### src/rtl/odbiornik_pkg.sv
// Shared types and constants for the serial-to-parallel receiver.
// Imported by the receiver top and its input shift register.
package odbiornik_pkg;

   typedef enum logic {IDLE, SHIFT} stan_t;

   localparam logic DIR_LSB_FIRST = 1'b0;
   localparam logic DIR_MSB_FIRST = 1'b1;

endpackage

### src/rtl/rejestr_wejsciowy.sv
// WIDTH-bit input shift register: LSB-first words enter at the top,
// MSB-first words enter at bit 0.
module rejestr_wejsciowy
   import odbiornik_pkg::*;
#(
   parameter int WIDTH = 4
) (
   input  logic             RST,
   input  logic             CLK,
   input  logic             EN,
   input  logic             DIR,
   input  logic             SDI,
   output logic [WIDTH-1:0] D
);

   always_ff @(posedge CLK or negedge RST) begin
      if (!RST) begin
         D <= '0;
      end else if (EN) begin
         if (DIR == DIR_MSB_FIRST) D <= {D[WIDTH-2:0], SDI};
         else                      D <= {SDI, D[WIDTH-1:1]};
      end
   end

endmodule

### src/rtl/odbiornik_szeregowy.sv
// Serial-to-parallel receiver: assembles WIDTH-bit words from SDI while SEN is high
// and presents them on a valid/ready output with abort and sticky overrun reporting.
module odbiornik_szeregowy
   import odbiornik_pkg::*;
#(
   parameter int WIDTH = 4
) (
   input  logic             CLK,
   input  logic             RST,
   input  logic             SEN,
   input  logic             SDI,
   input  logic             DIR,
   input  logic             READY,
   input  logic             OVR_CLR,
   output logic [WIDTH-1:0] Q,
   output logic             VALID,
   output logic             ABORT,
   output logic             OVR
);

   localparam int CW = $clog2(WIDTH + 1);
   localparam logic [CW-1:0] LAST = CW'(WIDTH - 1);

   stan_t            state_q, state_d;
   logic [CW-1:0]    cnt_q;
   logic             dir_q;
   logic [WIDTH-1:0] sr;
   logic [WIDTH-1:0] word_new;
   logic [WIDTH-1:0] q_q;
   logic             valid_q, abort_q, ovr_q;
   logic             first_bit, dir_eff, word_done, abort_set, overrun;

   rejestr_wejsciowy #(
      .WIDTH (WIDTH)
   ) u_rejestr (
      .RST (RST),
      .CLK (CLK),
      .EN  (SEN),
      .DIR (dir_eff),
      .SDI (SDI),
      .D   (sr)
   );

   always_ff @(posedge CLK or negedge RST) begin
      if (!RST) state_q <= IDLE;
      else      state_q <= state_d;
   end

   always_comb begin
      state_d = state_q;
      unique case (state_q)
         IDLE:  if (SEN)  state_d = SHIFT;
         SHIFT: if (!SEN) state_d = IDLE;
      endcase
   end

   always_comb begin
      first_bit = (cnt_q == '0);
      // The first bit of a word must already shift in the freshly latched order.
      dir_eff   = first_bit ? DIR : dir_q;
      word_done = SEN && (cnt_q == LAST);
      abort_set = (state_q == SHIFT) && !SEN && !first_bit;
      overrun   = word_done && valid_q && !READY;
   end

   // Completion never falls on the first bit, so the latched order is valid here.
   assign word_new = (dir_q == DIR_LSB_FIRST) ? {SDI, sr[WIDTH-1:1]} : {sr[WIDTH-2:0], SDI};

   always_ff @(posedge CLK or negedge RST) begin
      if (!RST) begin
         cnt_q <= '0;
         dir_q <= DIR_LSB_FIRST;
      end else if (SEN) begin
         cnt_q <= word_done ? '0 : cnt_q + CW'(1);
         if (first_bit) dir_q <= DIR;
      end else begin
         cnt_q <= '0;
      end
   end

   always_ff @(posedge CLK or negedge RST) begin
      if (!RST) begin
         q_q     <= '0;
         valid_q <= 1'b0;
         abort_q <= 1'b0;
         ovr_q   <= 1'b0;
      end else begin
         abort_q <= abort_set;
         ovr_q   <= (ovr_q && !OVR_CLR) || overrun;
         if (word_done && (!valid_q || READY)) begin
            q_q     <= word_new;
            valid_q <= 1'b1;
         end else if (READY) begin
            valid_q <= 1'b0;
         end
      end
   end

   assign Q     = q_q;
   assign VALID = valid_q;
   assign ABORT = abort_q;
   assign OVR   = ovr_q;

endmodule

### config.mk
export PLATFORM = ihp-sg13g2
export DESIGN_NAME = odbiornik_szeregowy
export DESIGN_NICKNAME = d
export VERILOG_FILES = /design/src/rtl/odbiornik_pkg.sv /design/src/rtl/rejestr_wejsciowy.sv /design/src/rtl/odbiornik_szeregowy.sv
export SDC_FILE = /design/constraint.sdc
export NUM_CORES = 1
export LEC_CHECK = 0
export CAP_MARGIN = 20
export CORE_AREA = 22 22 85 88
export DETAILED_ROUTE_END_ITERATION = 10
export DIE_AREA = 0 0 107 110
export DONT_BUFFER_PORTS = 1
export PLACE_DENSITY = 0.51
export SYNTH_ARGS = -nofsm -noshare
export SYNTH_HDL_FRONTEND = slang
export SYNTH_SLANG_ARGS = --single-unit
### constraint.sdc
create_clock -name CLK -period 1.37 [get_ports CLK]
set_input_delay 0.137 -clock CLK [delete_from_list [all_inputs] [get_ports CLK]]
set_output_delay 0.137 -clock CLK [all_outputs]
set_load 0.005 [all_outputs]
# --- Word-level counts from Yosys, hierarchy flattened ---
# Cells that the tools add are included.
word_totals:
  word_cells: 34
  output_inout_bits: 7
  input_bits: 7
  regBits: 16
classes:
  eq_ne: 1
  reduce_logical: 16
  n_mux: 8
  addsub: 1
ops:
  columns: ["operator", "n"]
  rows:
  - ["$mux W4", 2]
  - ["$logic_and A1 B1 Y1", 7]
  - ["$mux W3", 2]
  - ["$logic_not A1 Y1", 5]
  - ["$mux W1", 4]
  - ["$add A3 B1 Y3 const B", 1]
  - ["$eq A3 B2 Y1 const B", 1]
  - ["$logic_not A3 Y1", 1]
  - ["$logic_or A1 B1 Y1", 2]
  - ["$reduce_bool A2 Y1", 1]

# --- Longest topological paths before layout ---
# Gate-level depths: netlist of run 1.
depth:
  word_depth: 5
  depth_mapped: 4
  mapped_depth_nobuf: 4

# --- By module ---
# Synthesis of run 1 repeated with hierarchy kept, for this count alone.
hier_totals:
  hier_cells: 51
  hier_area_um2: 1284.6
modules_own_cells:
  columns: ["mod", "area_each_um2", "cells_per_inst", "seq_area_each_um2", "instances"]
  rows:
  - ["odbiornik_szeregowy", 943.5, 39, 587.9, 1]
  - ["rejestr_wejsciowy", 341.1, 12, 196.0, 1]

# --- Least setup slack after synthesis of run 1 ---
# No wires, ideal clock.
synth_timing:
  path_kind: "register -> register"
  from: "reg cnt_q[0]"
  to: "reg u_rejestr.D[2]"
  arrival_ps: 789
  setup_ps: 123
  stages_incl_launch_ff: 5
  slack_ps: 458
  required_ps: 1247
  n_path_buf: 0
  synth_period_minus_slack_ps: 912
  path_cell_list: "dfrbpq_1 nor3_2 mux2_2 mux2_1 mux2_2"
synth_via:
  elab_chain_cells: 3
synth_lines:
  columns: ["item", "line", "text"]
  rows:
  - ["start: declaration", "odbiornik_szeregowy.sv:25", "logic [CW-1:0] cnt_q;"]
  - ["start signal: assignment", "odbiornik_szeregowy.sv:74", "cnt_q <= word_done ? '0 : cnt_q + CW'(1);"]
  - ["$logic_not A3 Y1", "odbiornik_szeregowy.sv:58", "first_bit = (cnt_q == '0);"]
  - ["$mux W1", null, null]
  - ["$mux W4", "rejestr_wejsciowy.sv:20", "if (DIR == DIR_MSB_FIRST) D <= {D[WIDTH-2:0], SDI};"]
  - ["end signal: assignment", "rejestr_wejsciowy.sv:20", null]
  - ["end signal: assignment", "rejestr_wejsciowy.sv:21", "else D <= {SDI, D[WIDTH-1:1]};"]
  - ["end: declaration", "rejestr_wejsciowy.sv:13", "output logic [WIDTH-1:0] D"]
# Every way passes these cells.
# A chain may end at the register's enable or synchronous reset.

# --- Worst setup path after layout of run 1 ---
# Same ends and word-level chain as after synthesis.

==> impl_metrics.env, run 1 <==
export IMPL_io_pins=14
export IMPL_drt_iter0_markers=10
export IMPL_cp_arrival_ns=1.04
export IMPL_skew_ns=0.00293
export IMPL_power_internal_uw=1010
export IMPL_die_w_um=107
export IMPL_worst_pin_slew_ns=0.202
export IMPL_cap_viol_max_count=0
export IMPL_vias=347
export IMPL_synth_fp_nets=57
export IMPL_antennaDiodeCount=0
export IMPL_die_h_um=110
export IMPL_switchingPower_uw=201
export IMPL_synth_area_um2=1310
export IMPL_crit_family="multiplexers"
export IMPL_start_kind="flip-flop"
export IMPL_finalSetupViolations=0
export IMPL_min_path_cells=1
export IMPL_ys_seq_elements=16
export IMPL_drv_slew=0
export IMPL_rrSetupSlack_ns=0.39
export IMPL_hpwl_um=1280
export IMPL_power_leakage_uw=0.176
export IMPL_cts_resized=0
export IMPL_hp_class="in2reg"
export IMPL_cts_clk_slew_worst_paths_ns=0.05
export IMPL_timing_rr_end="u_rejestr.D[2]"
export IMPL_seq_area_frac_synth_pct=59.8
export IMPL_hold_violations=0
export IMPL_p_clk_share_pct=13.7
export IMPL_worstRegToRegCells=4
export IMPL_post_route_min_period_ns=0.979
export IMPL_crit_path_max_fanout=5
export IMPL_fin_crit_sh_pct=71.5
export IMPL_fin_cells=55
export IMPL_ant_nets=0
export IMPL_rsz0062_at_grt="no"
export IMPL_htreeDepth=2
export IMPL_post_cts_repair_setup_buffers=0
export IMPL_area_growth_pct=1.25
export IMPL_slowest_stage="mux2_2"
export IMPL_hp_start="SEN"
export IMPL_tns_ns=0
export IMPL_syn_instance_count=50
export IMPL_rr_startpoint="cnt_q[0]"
export IMPL_clock_latency_ns=0.17
export IMPL_cts_buffer_depth=2
export IMPL_drc_errors=0
export IMPL_cp_cell_sequence="nor3_2 > mux2_2 > mux2_1 > mux2_2"
export IMPL_yosysWarnings=1
export IMPL_antenna_found_initial=0
export IMPL_nets=64
export IMPL_drtPass1Iterations=4
export IMPL_dpl_cell_count=49
export IMPL_grt_pass1_vias=391
export IMPL_place_area_um2=1260
export IMPL_die_area_um2=11800
export IMPL_grt_start_max_net_pins=17
export IMPL_cts_inserted_buffers=5
export IMPL_comb_power_share_pct=14.9
export IMPL_min_to="ABORT"
export IMPL_critPathMaxStageDelay_ns=0.24
export IMPL_routedWlPerCell_um=31.5
export IMPL_ir_drop_mv=3.60
export IMPL_max_slew_margin_rel_pct=91.9
export IMPL_worstSetupPathType="reg2reg"
export IMPL_tap_cells=0
export IMPL_cp_required_ns=1.43
export IMPL_fin_util_pct=32.8
export IMPL_globalplace_congestion=0.466
export IMPL_cp_common_cell="mux2_2"
export IMPL_cts_tree="done"
export IMPL_core_area_um2=4040
export IMPL_cts_root_buf="buf_2"
export IMPL_pwr_density_cell_nw_per_um2=916
export IMPL_outcome="completed"
export IMPL_yosysUniqueCellTypes=16
export IMPL_overflow=0
export IMPL_clock_sinks=16
export IMPL_drt_wl_total_um=1730
export IMPL_seqPwrFrac_pct=71.4
export IMPL_fin_area_um2=1330
export IMPL_power_uw=1220
export IMPL_grt_pass1_wl_um=2740
export IMPL_rows=17
export IMPL_avgSynthCellArea_um2=26.2
export IMPL_swShare_pct=16.6
export IMPL_initial_core_util_pct=32.4
export IMPL_endpoint_kind="flip-flop"
export IMPL_cp_num_buf_inv=0
export IMPL_drive_gt1_share_pct=23.6
export IMPL_track_usage_pct=2.39
export IMPL_numPortBuffers=0
export IMPL_cts_hold_buf=1
export IMPL_viasPerCell=6.31
export IMPL_drv_fanout=0
export IMPL_fmax_ghz=1.02
[layout make-up]
type | instances | area [µm²]
Sequential cell | 16 | 784
Fill cell | 258 | 2710
Inverter | 2 | 10.9
Multi-Input combinational cell | 31 | 470
Timing Repair Buffer | 1 | 16.3
Clock buffer | 5 | 45.4
[worst reg2reg max path, stage delays in order, from the launching register on]
cell      delay [ns]
dfrbpq_1        0.23
nor3_2          0.12
mux2_2          0.24
mux2_1          0.15
mux2_2          0.13
[Yosys cell counts]
master,number,area (µm²)
a21oi_1,1,9.07
and2_1,1,9.07
buf_16,1,45.4
dfrbpq_1,16,784
inv_1,2,10.9
mux2_1,12,218
mux2_2,6,120
nand2_1,2,14.5
nand2b_1,2,18.1
nand4_1,1,10.9
nor2b_1,1,9.07
nor2b_2,1,12.7
nor3_1,1,9.07
nor3_2,1,16.3
o21ai_1,1,9.07
xor2_1,1,14.5
[placed cells by master, fill, tap and decap left out, types with 2 or more instances in the layout]
cell type,netlist,routed
buf_2,0,5
mux2_1,12,12
dfrbpq_1,16,16
mux2_2,6,6
nand2b_1,2,2
inv_1,2,2
nand2_1,2,2
[worst max path at each step]
stage | startpoint | to | depth (start not counted)
global placement | cnt_q[0] | u_rejestr.D[2] | 4
finish | cnt_q[0] | u_rejestr.D[2] | 4
detailed placement | cnt_q[0] | u_rejestr.D[2] | 4
global route | cnt_q[0] | u_rejestr.D[2] | 4
CTS | cnt_q[0] | u_rejestr.D[2] | 4
floorplan | cnt_q[0] | u_rejestr.D[2] | 4
[layer usage]
metal	track usage, %	wire [µm]	share of wire (%)	up-vias
Metal3	4.36	943	54	2
Metal2	5.27	768	44	147
Metal1	-	-	-	198
Metal4	0	21	1.2	0
Metal5	0	0	0	-
[flip-flops by register name, summed over array words and instances, names as in the netlist]
name	flops
Q	4
u_rejestr.D	4
cnt_q	3
ABORT	1
OVR	1
VALID	1
dir_q	1
state_q	1
[power by group through the flow]
stage               Clock, µW  Sequential, µW  Combinational [µW]
floorplan                   0             854                 177
global placement            0             884                 180
detailed placement          0             885                 179
CTS                       180             876                 181
global route              198             890                 202
finish                    167             868                 181
[cell families after synthesis]
group | count (synthesis) | share of synthesized area [%]
AOI/OAI and AO/OA | 2 | 1.39
muxes | 18 | 25.8
xor gates and xnor gates | 1 | 1.11
buffers and inverters | 3 | 4.29
DFF | 16 | 59.8
and+or+nand+nor | 10 | 7.62
[through the flow]
step | worst slack [ns] | hold WS, ns
global placement | 0.417 | 0.173
detailed placement | 0.399 | 0.174
finish | 0.391 | 0.0223
floorplan | 0.458 | 0.169
CTS | 0.380 | 0.0181
global route | 0.339 | 0.00256
No activity file was read; power rests on OpenSTA's default activity.
==> inputs of run 2 (changes only) <==
==> constraint.sdc (replaced) <==
create_clock -name CLK -period 1 [get_ports CLK]
set_input_delay 0.1 -clock CLK [delete_from_list [all_inputs] [get_ports CLK]]
set_output_delay 0.1 -clock CLK [all_outputs]
set_load 0.005 [all_outputs]
==> impl_metrics.env, run 2 (synthesis results as in run 1) <==
export IMPL_ir_drop_mv=4.07
export IMPL_finalSetupViolations=0
export IMPL_fmax_ghz=1.08
export IMPL_ant_nets=0
export IMPL_post_route_min_period_ns=0.930
export IMPL_die_h_um=110
export IMPL_cts_buffer_depth=2
export IMPL_hp_start="OVR_CLR"
export IMPL_dp_slack_ns=0.0767
export IMPL_max_slew_margin_rel_pct=90.3
export IMPL_endpoint_kind="flip-flop"
export IMPL_fin_crit_sh_pct=93.0
export IMPL_fin_ws_ns=0.0701
export IMPL_start_kind="flip-flop"
export IMPL_overflow=0
export IMPL_cts_hold_buf=1
export IMPL_htreeDepth=2
export IMPL_timing_rr_end="u_rejestr.D[2]"
export IMPL_hp_class="in2reg"
export IMPL_post_cts_repair_setup_buffers=0
export IMPL_grt_pass1_vias=417
export IMPL_power_leakage_uw=0.172
export IMPL_area_growth_pct=7.20
export IMPL_fin_cells=62
export IMPL_final_cell_mix="dfrbpq_1 (16), mux2_1 (12), mux2_2 (6), buf_2 (5)"
export IMPL_rows=17
export IMPL_cap_viol_max_count=0
export IMPL_vias=379
export IMPL_cp_arrival_ns=1.00
export IMPL_min_path_cells=2
export IMPL_dpl_cell_count=53
export IMPL_wl_metal4_um=6
export IMPL_cts_tree="done"
export IMPL_initial_core_util_pct=32.4
export IMPL_cp_required_ns=1.07
export IMPL_drc_errors=0
export IMPL_drive_gt1_share_pct=21.0
export IMPL_outcome="completed"
export IMPL_cts_resized=0
export IMPL_tns_ns=0
export IMPL_antenna_found_initial=0
export IMPL_grt_pass1_wl_um=2890
export IMPL_rsz0062_at_grt="no"
export IMPL_drv_fanout=0
export IMPL_layout_commonest_cell="dfrbpq_1"
export IMPL_place_area_um2=1290
export IMPL_wl_metal3_um=971
export IMPL_rr_startpoint="cnt_q[1]"
export IMPL_worst_pin_slew_ns=0.242
export IMPL_antennaDiodeCount=0
export IMPL_pwr_density_cell_nw_per_um2=1200
export IMPL_min_to="OVR"
export IMPL_tap_cells=0
export IMPL_grt_start_max_net_pins=17
export IMPL_wl_metal2_um=872
export IMPL_viasPerCell=6.11
export IMPL_cts_inserted_buffers=5
export IMPL_worstSetupPathType="reg2reg"
export IMPL_io_pins=14
export IMPL_drtPass1Iterations=2
export IMPL_hold_violations=0
export IMPL_clock_sinks=16
export IMPL_worstRegToRegCells=4
export IMPL_nets=71
export IMPL_crit_path_max_fanout=5
export IMPL_cts_clk_slew_worst_paths_ns=0.05
export IMPL_hpwl_um=1360
export IMPL_skew_ns=0.00157
export IMPL_globalplace_congestion=0.464
export IMPL_track_usage_pct=2.55
export IMPL_drt_iter0_markers=8
export IMPL_die_area_um2=11800
export IMPL_numPortBuffers=0
export IMPL_routedWlPerCell_um=29.9
export IMPL_rrSetupSlack_ns=0.07
export IMPL_cts_root_buf="buf_2"
export IMPL_clock_latency_ns=0.18
export IMPL_core_area_um2=4040
export IMPL_die_w_um=107
export IMPL_drt_wl_total_um=1850
export IMPL_drv_slew=0
export IMPL_fin_util_pct=34.8
export IMPL_fin_area_um2=1400
## run 2: changes by cell type in the layout (fill, tap and decap cells not counted), sizes merged
| cell | change |
|---|---|
| buf | +4 |
| dlygate4sd3 | +3 |
## run 2: final cells by class
class | count | area [µm²]
multi-input combinational | 31 | 470
clock buffer | 5 | 45.4
fill | 259 | 2640
sequential | 16 | 784
inverter | 2 | 10.9
timing repair buffer | 8 | 94.3
## run 2: through the flow
| step | total power [µW] | hold slack (ns) |
|---|---|---|
| finish | 1690 | 0.0418 |
| global route | 1780 | 0.0293 |
| CTS | 1700 | 0.00226 |
| detailed placement | 1470 | 0.136 |
| global placement | 1470 | 0.136 |
| floorplan | 1410 | 0.132 |
## run 2: routing by layer
metal	global-route usage [%]	vias to the layer above	share of wire, %
Metal1	-	212	-
Metal2	5.64	165	47
Metal3	4.65	2	52
Metal4	0	0	0.32
Metal5	0	-	0
## run 2: worst max-delay path, stage by stage, from the launching register on
cell,delay [ns]
dfrbpq_1,0.20
nor3_2,0.11
mux2_2,0.24
mux2_1,0.14
mux2_2,0.13
## run 2: power breakdown
part	switching [µW]	internal [µW]
Sequential	86.5	1090
Clock	130	98.5
Combinational	73.6	210
## run 2: worst max path at each step
stage	start	to	slack (ns)	cells past startpoint
floorplan	cnt_q[0]	u_rejestr.D[2]	0.09	4
global placement	cnt_q[0]	u_rejestr.D[2]	0.08	4
detailed placement	cnt_q[0]	u_rejestr.D[2]	0.08	4
CTS	cnt_q[0]	u_rejestr.D[2]	0.07	4
global route	cnt_q[2]	Q[0]	0.04	4
finish	cnt_q[1]	u_rejestr.D[2]	0.07	4
==> inputs of run 3 (changes only) <==
--- a/config.mk
+++ b/config.mk
@@ -5,12 +5,12 @@
 export SDC_FILE = /design/constraint.sdc
 export NUM_CORES = 1
 export LEC_CHECK = 0
+export BUFFER_PORTS_ARGS = -buffer_cell sg13g2_buf_2
 export CAP_MARGIN = 20
 export CORE_AREA = 22 22 85 88
 export DETAILED_ROUTE_END_ITERATION = 10
 export DIE_AREA = 0 0 107 110
-export DONT_BUFFER_PORTS = 1
-export PLACE_DENSITY = 0.51
+export PLACE_DENSITY = 0.55
 export SYNTH_ARGS = -nofsm -noshare
 export SYNTH_HDL_FRONTEND = slang
 export SYNTH_SLANG_ARGS = --single-unit
==> constraint.sdc (replaced) <==
create_clock -name CLK -period 1 [get_ports CLK]
set_input_delay 0.1 -clock CLK [delete_from_list [all_inputs] [get_ports CLK]]
set_output_delay 0.1 -clock CLK [all_outputs]
set_load 0.01 [all_outputs]
==> impl_metrics.env, run 3 (synthesis results as in run 1) <==
export IMPL_tns_ns=0
export IMPL_setup_worst_path_start="cnt_q[0]"
export IMPL_start_kind="flip-flop"
export IMPL_area_growth_pct=13.0
export IMPL_globalplace_congestion=0.472
export IMPL_tap_cells=0
export IMPL_critPathMaxStageDelay_ns=0.24
export IMPL_power_internal_uw=1440
export IMPL_clock_sinks=16
export IMPL_max_slew_margin_rel_pct=92.7
export IMPL_swShare_pct=18.0
export IMPL_io_pins=14
export IMPL_fin_crit_sh_pct=94.4
export IMPL_drtPass1Iterations=4
export IMPL_comb_power_share_pct=20.7
export IMPL_slowest_stage="mux2_2"
export IMPL_antennaDiodeCount=0
export IMPL_rr_startpoint="cnt_q[0]"
export IMPL_fmax_ghz=1.06
export IMPL_nets=83
export IMPL_drv_slew=0
export IMPL_drt_iter0_markers=8
export IMPL_final_cell_mix="buf_2 (18), dfrbpq_1 (15), mux2_1 (12), buf_1 (7), mux2_2 (6)"
export IMPL_numPortBuffers=13
export IMPL_hp_class="in2reg"
export IMPL_post_route_min_period_ns=0.944
export IMPL_hp_start="SEN"
export IMPL_cts_root_buf="buf_2"
export IMPL_worst_pin_slew_ns=0.184
export IMPL_fin_util_pct=36.6
export IMPL_crit_path_max_fanout=5
export IMPL_drive_gt1_share_pct=36.5
export IMPL_p_clk_share_pct=13.0
export IMPL_cp_common_cell="mux2_2"
export IMPL_power_leakage_uw=0.168
export IMPL_dp_slack_ns=0.0574
export IMPL_core_area_um2=4040
export IMPL_cap_viol_max_count=0
export IMPL_worstSetupPathType="reg2reg"
export IMPL_grt_start_max_net_pins=9
export IMPL_routedWlPerCell_um=24.9
export IMPL_ir_drop_mv=3.62
export IMPL_rsz0062_at_grt="no"
export IMPL_cp_arrival_ns=1.01
export IMPL_viasPerCell=5.58
export IMPL_seqPwrFrac_pct=66.3
export IMPL_switchingPower_uw=316
export IMPL_grt_pass1_vias=479
export IMPL_vias=413
export IMPL_drv_fanout=0
export IMPL_die_area_um2=11800
export IMPL_die_w_um=107
export IMPL_outcome="completed"
export IMPL_cp_required_ns=1.06
export IMPL_register_area_um2=786
export IMPL_clock_latency_ns=0.18
export IMPL_crit_family="multiplexers"
export IMPL_antenna_found_initial=0
export IMPL_whs_ns=0.0259
export IMPL_overflow=0
export IMPL_fillers=253
export IMPL_cp_num_buf_inv=0
export IMPL_cts_inserted_buffers=5
export IMPL_cp_cell_sequence="nor3_2 > mux2_2 > mux2_1 > mux2_2"
export IMPL_dpl_cell_count=69
export IMPL_skew_ns=0.00352
export IMPL_cts_buffer_depth=2
export IMPL_grt_pass1_wl_um=2920
export IMPL_htreeDepth=2
export IMPL_cts_clk_slew_worst_paths_ns=0.05
export IMPL_drc_errors=0
export IMPL_drt_wl_total_um=1840
export IMPL_initial_core_util_pct=32.4
export IMPL_pwr_density_cell_nw_per_um2=1180
export IMPL_cts_hold_buf=0
export IMPL_track_usage_pct=2.52
export IMPL_layout_commonest_cell="buf_2"
export IMPL_hpwl_um=1450
export IMPL_cts_tree="done"
export IMPL_finalSetupViolations=0
export IMPL_fin_ws_ns=0.0558
export IMPL_fin_cells=74
export IMPL_multiInputGateArea_um2=470
export IMPL_ant_nets=0
export IMPL_hold_violations=0
export IMPL_rows=17
export IMPL_die_h_um=110
export IMPL_endpoint_kind="flip-flop"
run 3: cell type report:
type | count | area share (%)
timing repair buffer | 20 | 11.4
sequential | 16 | 53.1
clock buffer | 5 | 3.06
inverter | 2 | 0.735
multi-input combinational | 31 | 31.7
run 3: path summary, 6_finish.rpt:
| path | endpoint | slack [ns] | depth (start not counted) |
|---|---|---|---|
| min in group asynchronous | OVR | 0.15 | 1 |
| setup reg to reg | u_rejestr.D[3] | 0.06 | 4 |
| hold reg to reg | ABORT | 0.27 | 2 |
| max in group asynchronous | ABORT | 0.62 | 2 |
| setup / recovery | u_rejestr.D[3] | 0.06 | 4 |
| hold / removal | state_q | 0.03 | 1 |
run 3: stage by stage:
| step | power [µW] | area [µm²] |
|---|---|---|
| after floorplan | 1430 | 1310 |
| after global placement | 1550 | 1430 |
| final | 1750 | 1480 |
| after CTS | 1780 | 1480 |
| after global routing | 1840 | 1480 |
| after detailed placement | 1550 | 1430 |
run 3: power groups by stage:
stage / Combinational [µW] / Sequential [µW] / Clock (µW)
6_report: 362 / 1160 / 228
5_1_grt: 403 / 1180 / 258
4_1_cts: 370 / 1170 / 237
3_5_place_dp: 369 / 1180 / 0
3_3_place_gp: 370 / 1180 / 0
2_1_floorplan: 242 / 1180 / 0
run 3: per-layer routing:
metal   vias up  share of wire, %  wire length, µm  track usage (%)
Metal5        -                 0                0                0
Metal4        0                 0                0                0
Metal3        0                48              880             4.33
Metal2      177                52              961             5.92
Metal1      236                 -                -                -
run 3: repair_timing:
action                                  CTS  global route
endpoints found under the setup margin    0             1
resized for setup                         0             1
setup buffers                             0             0
run 3: worst reg2reg max path, stage by stage, from the launching register on:
cell,delay [ns]
dfrbpq_2,0.21
nor3_2,0.11
mux2_2,0.24
mux2_1,0.14
mux2_2,0.13
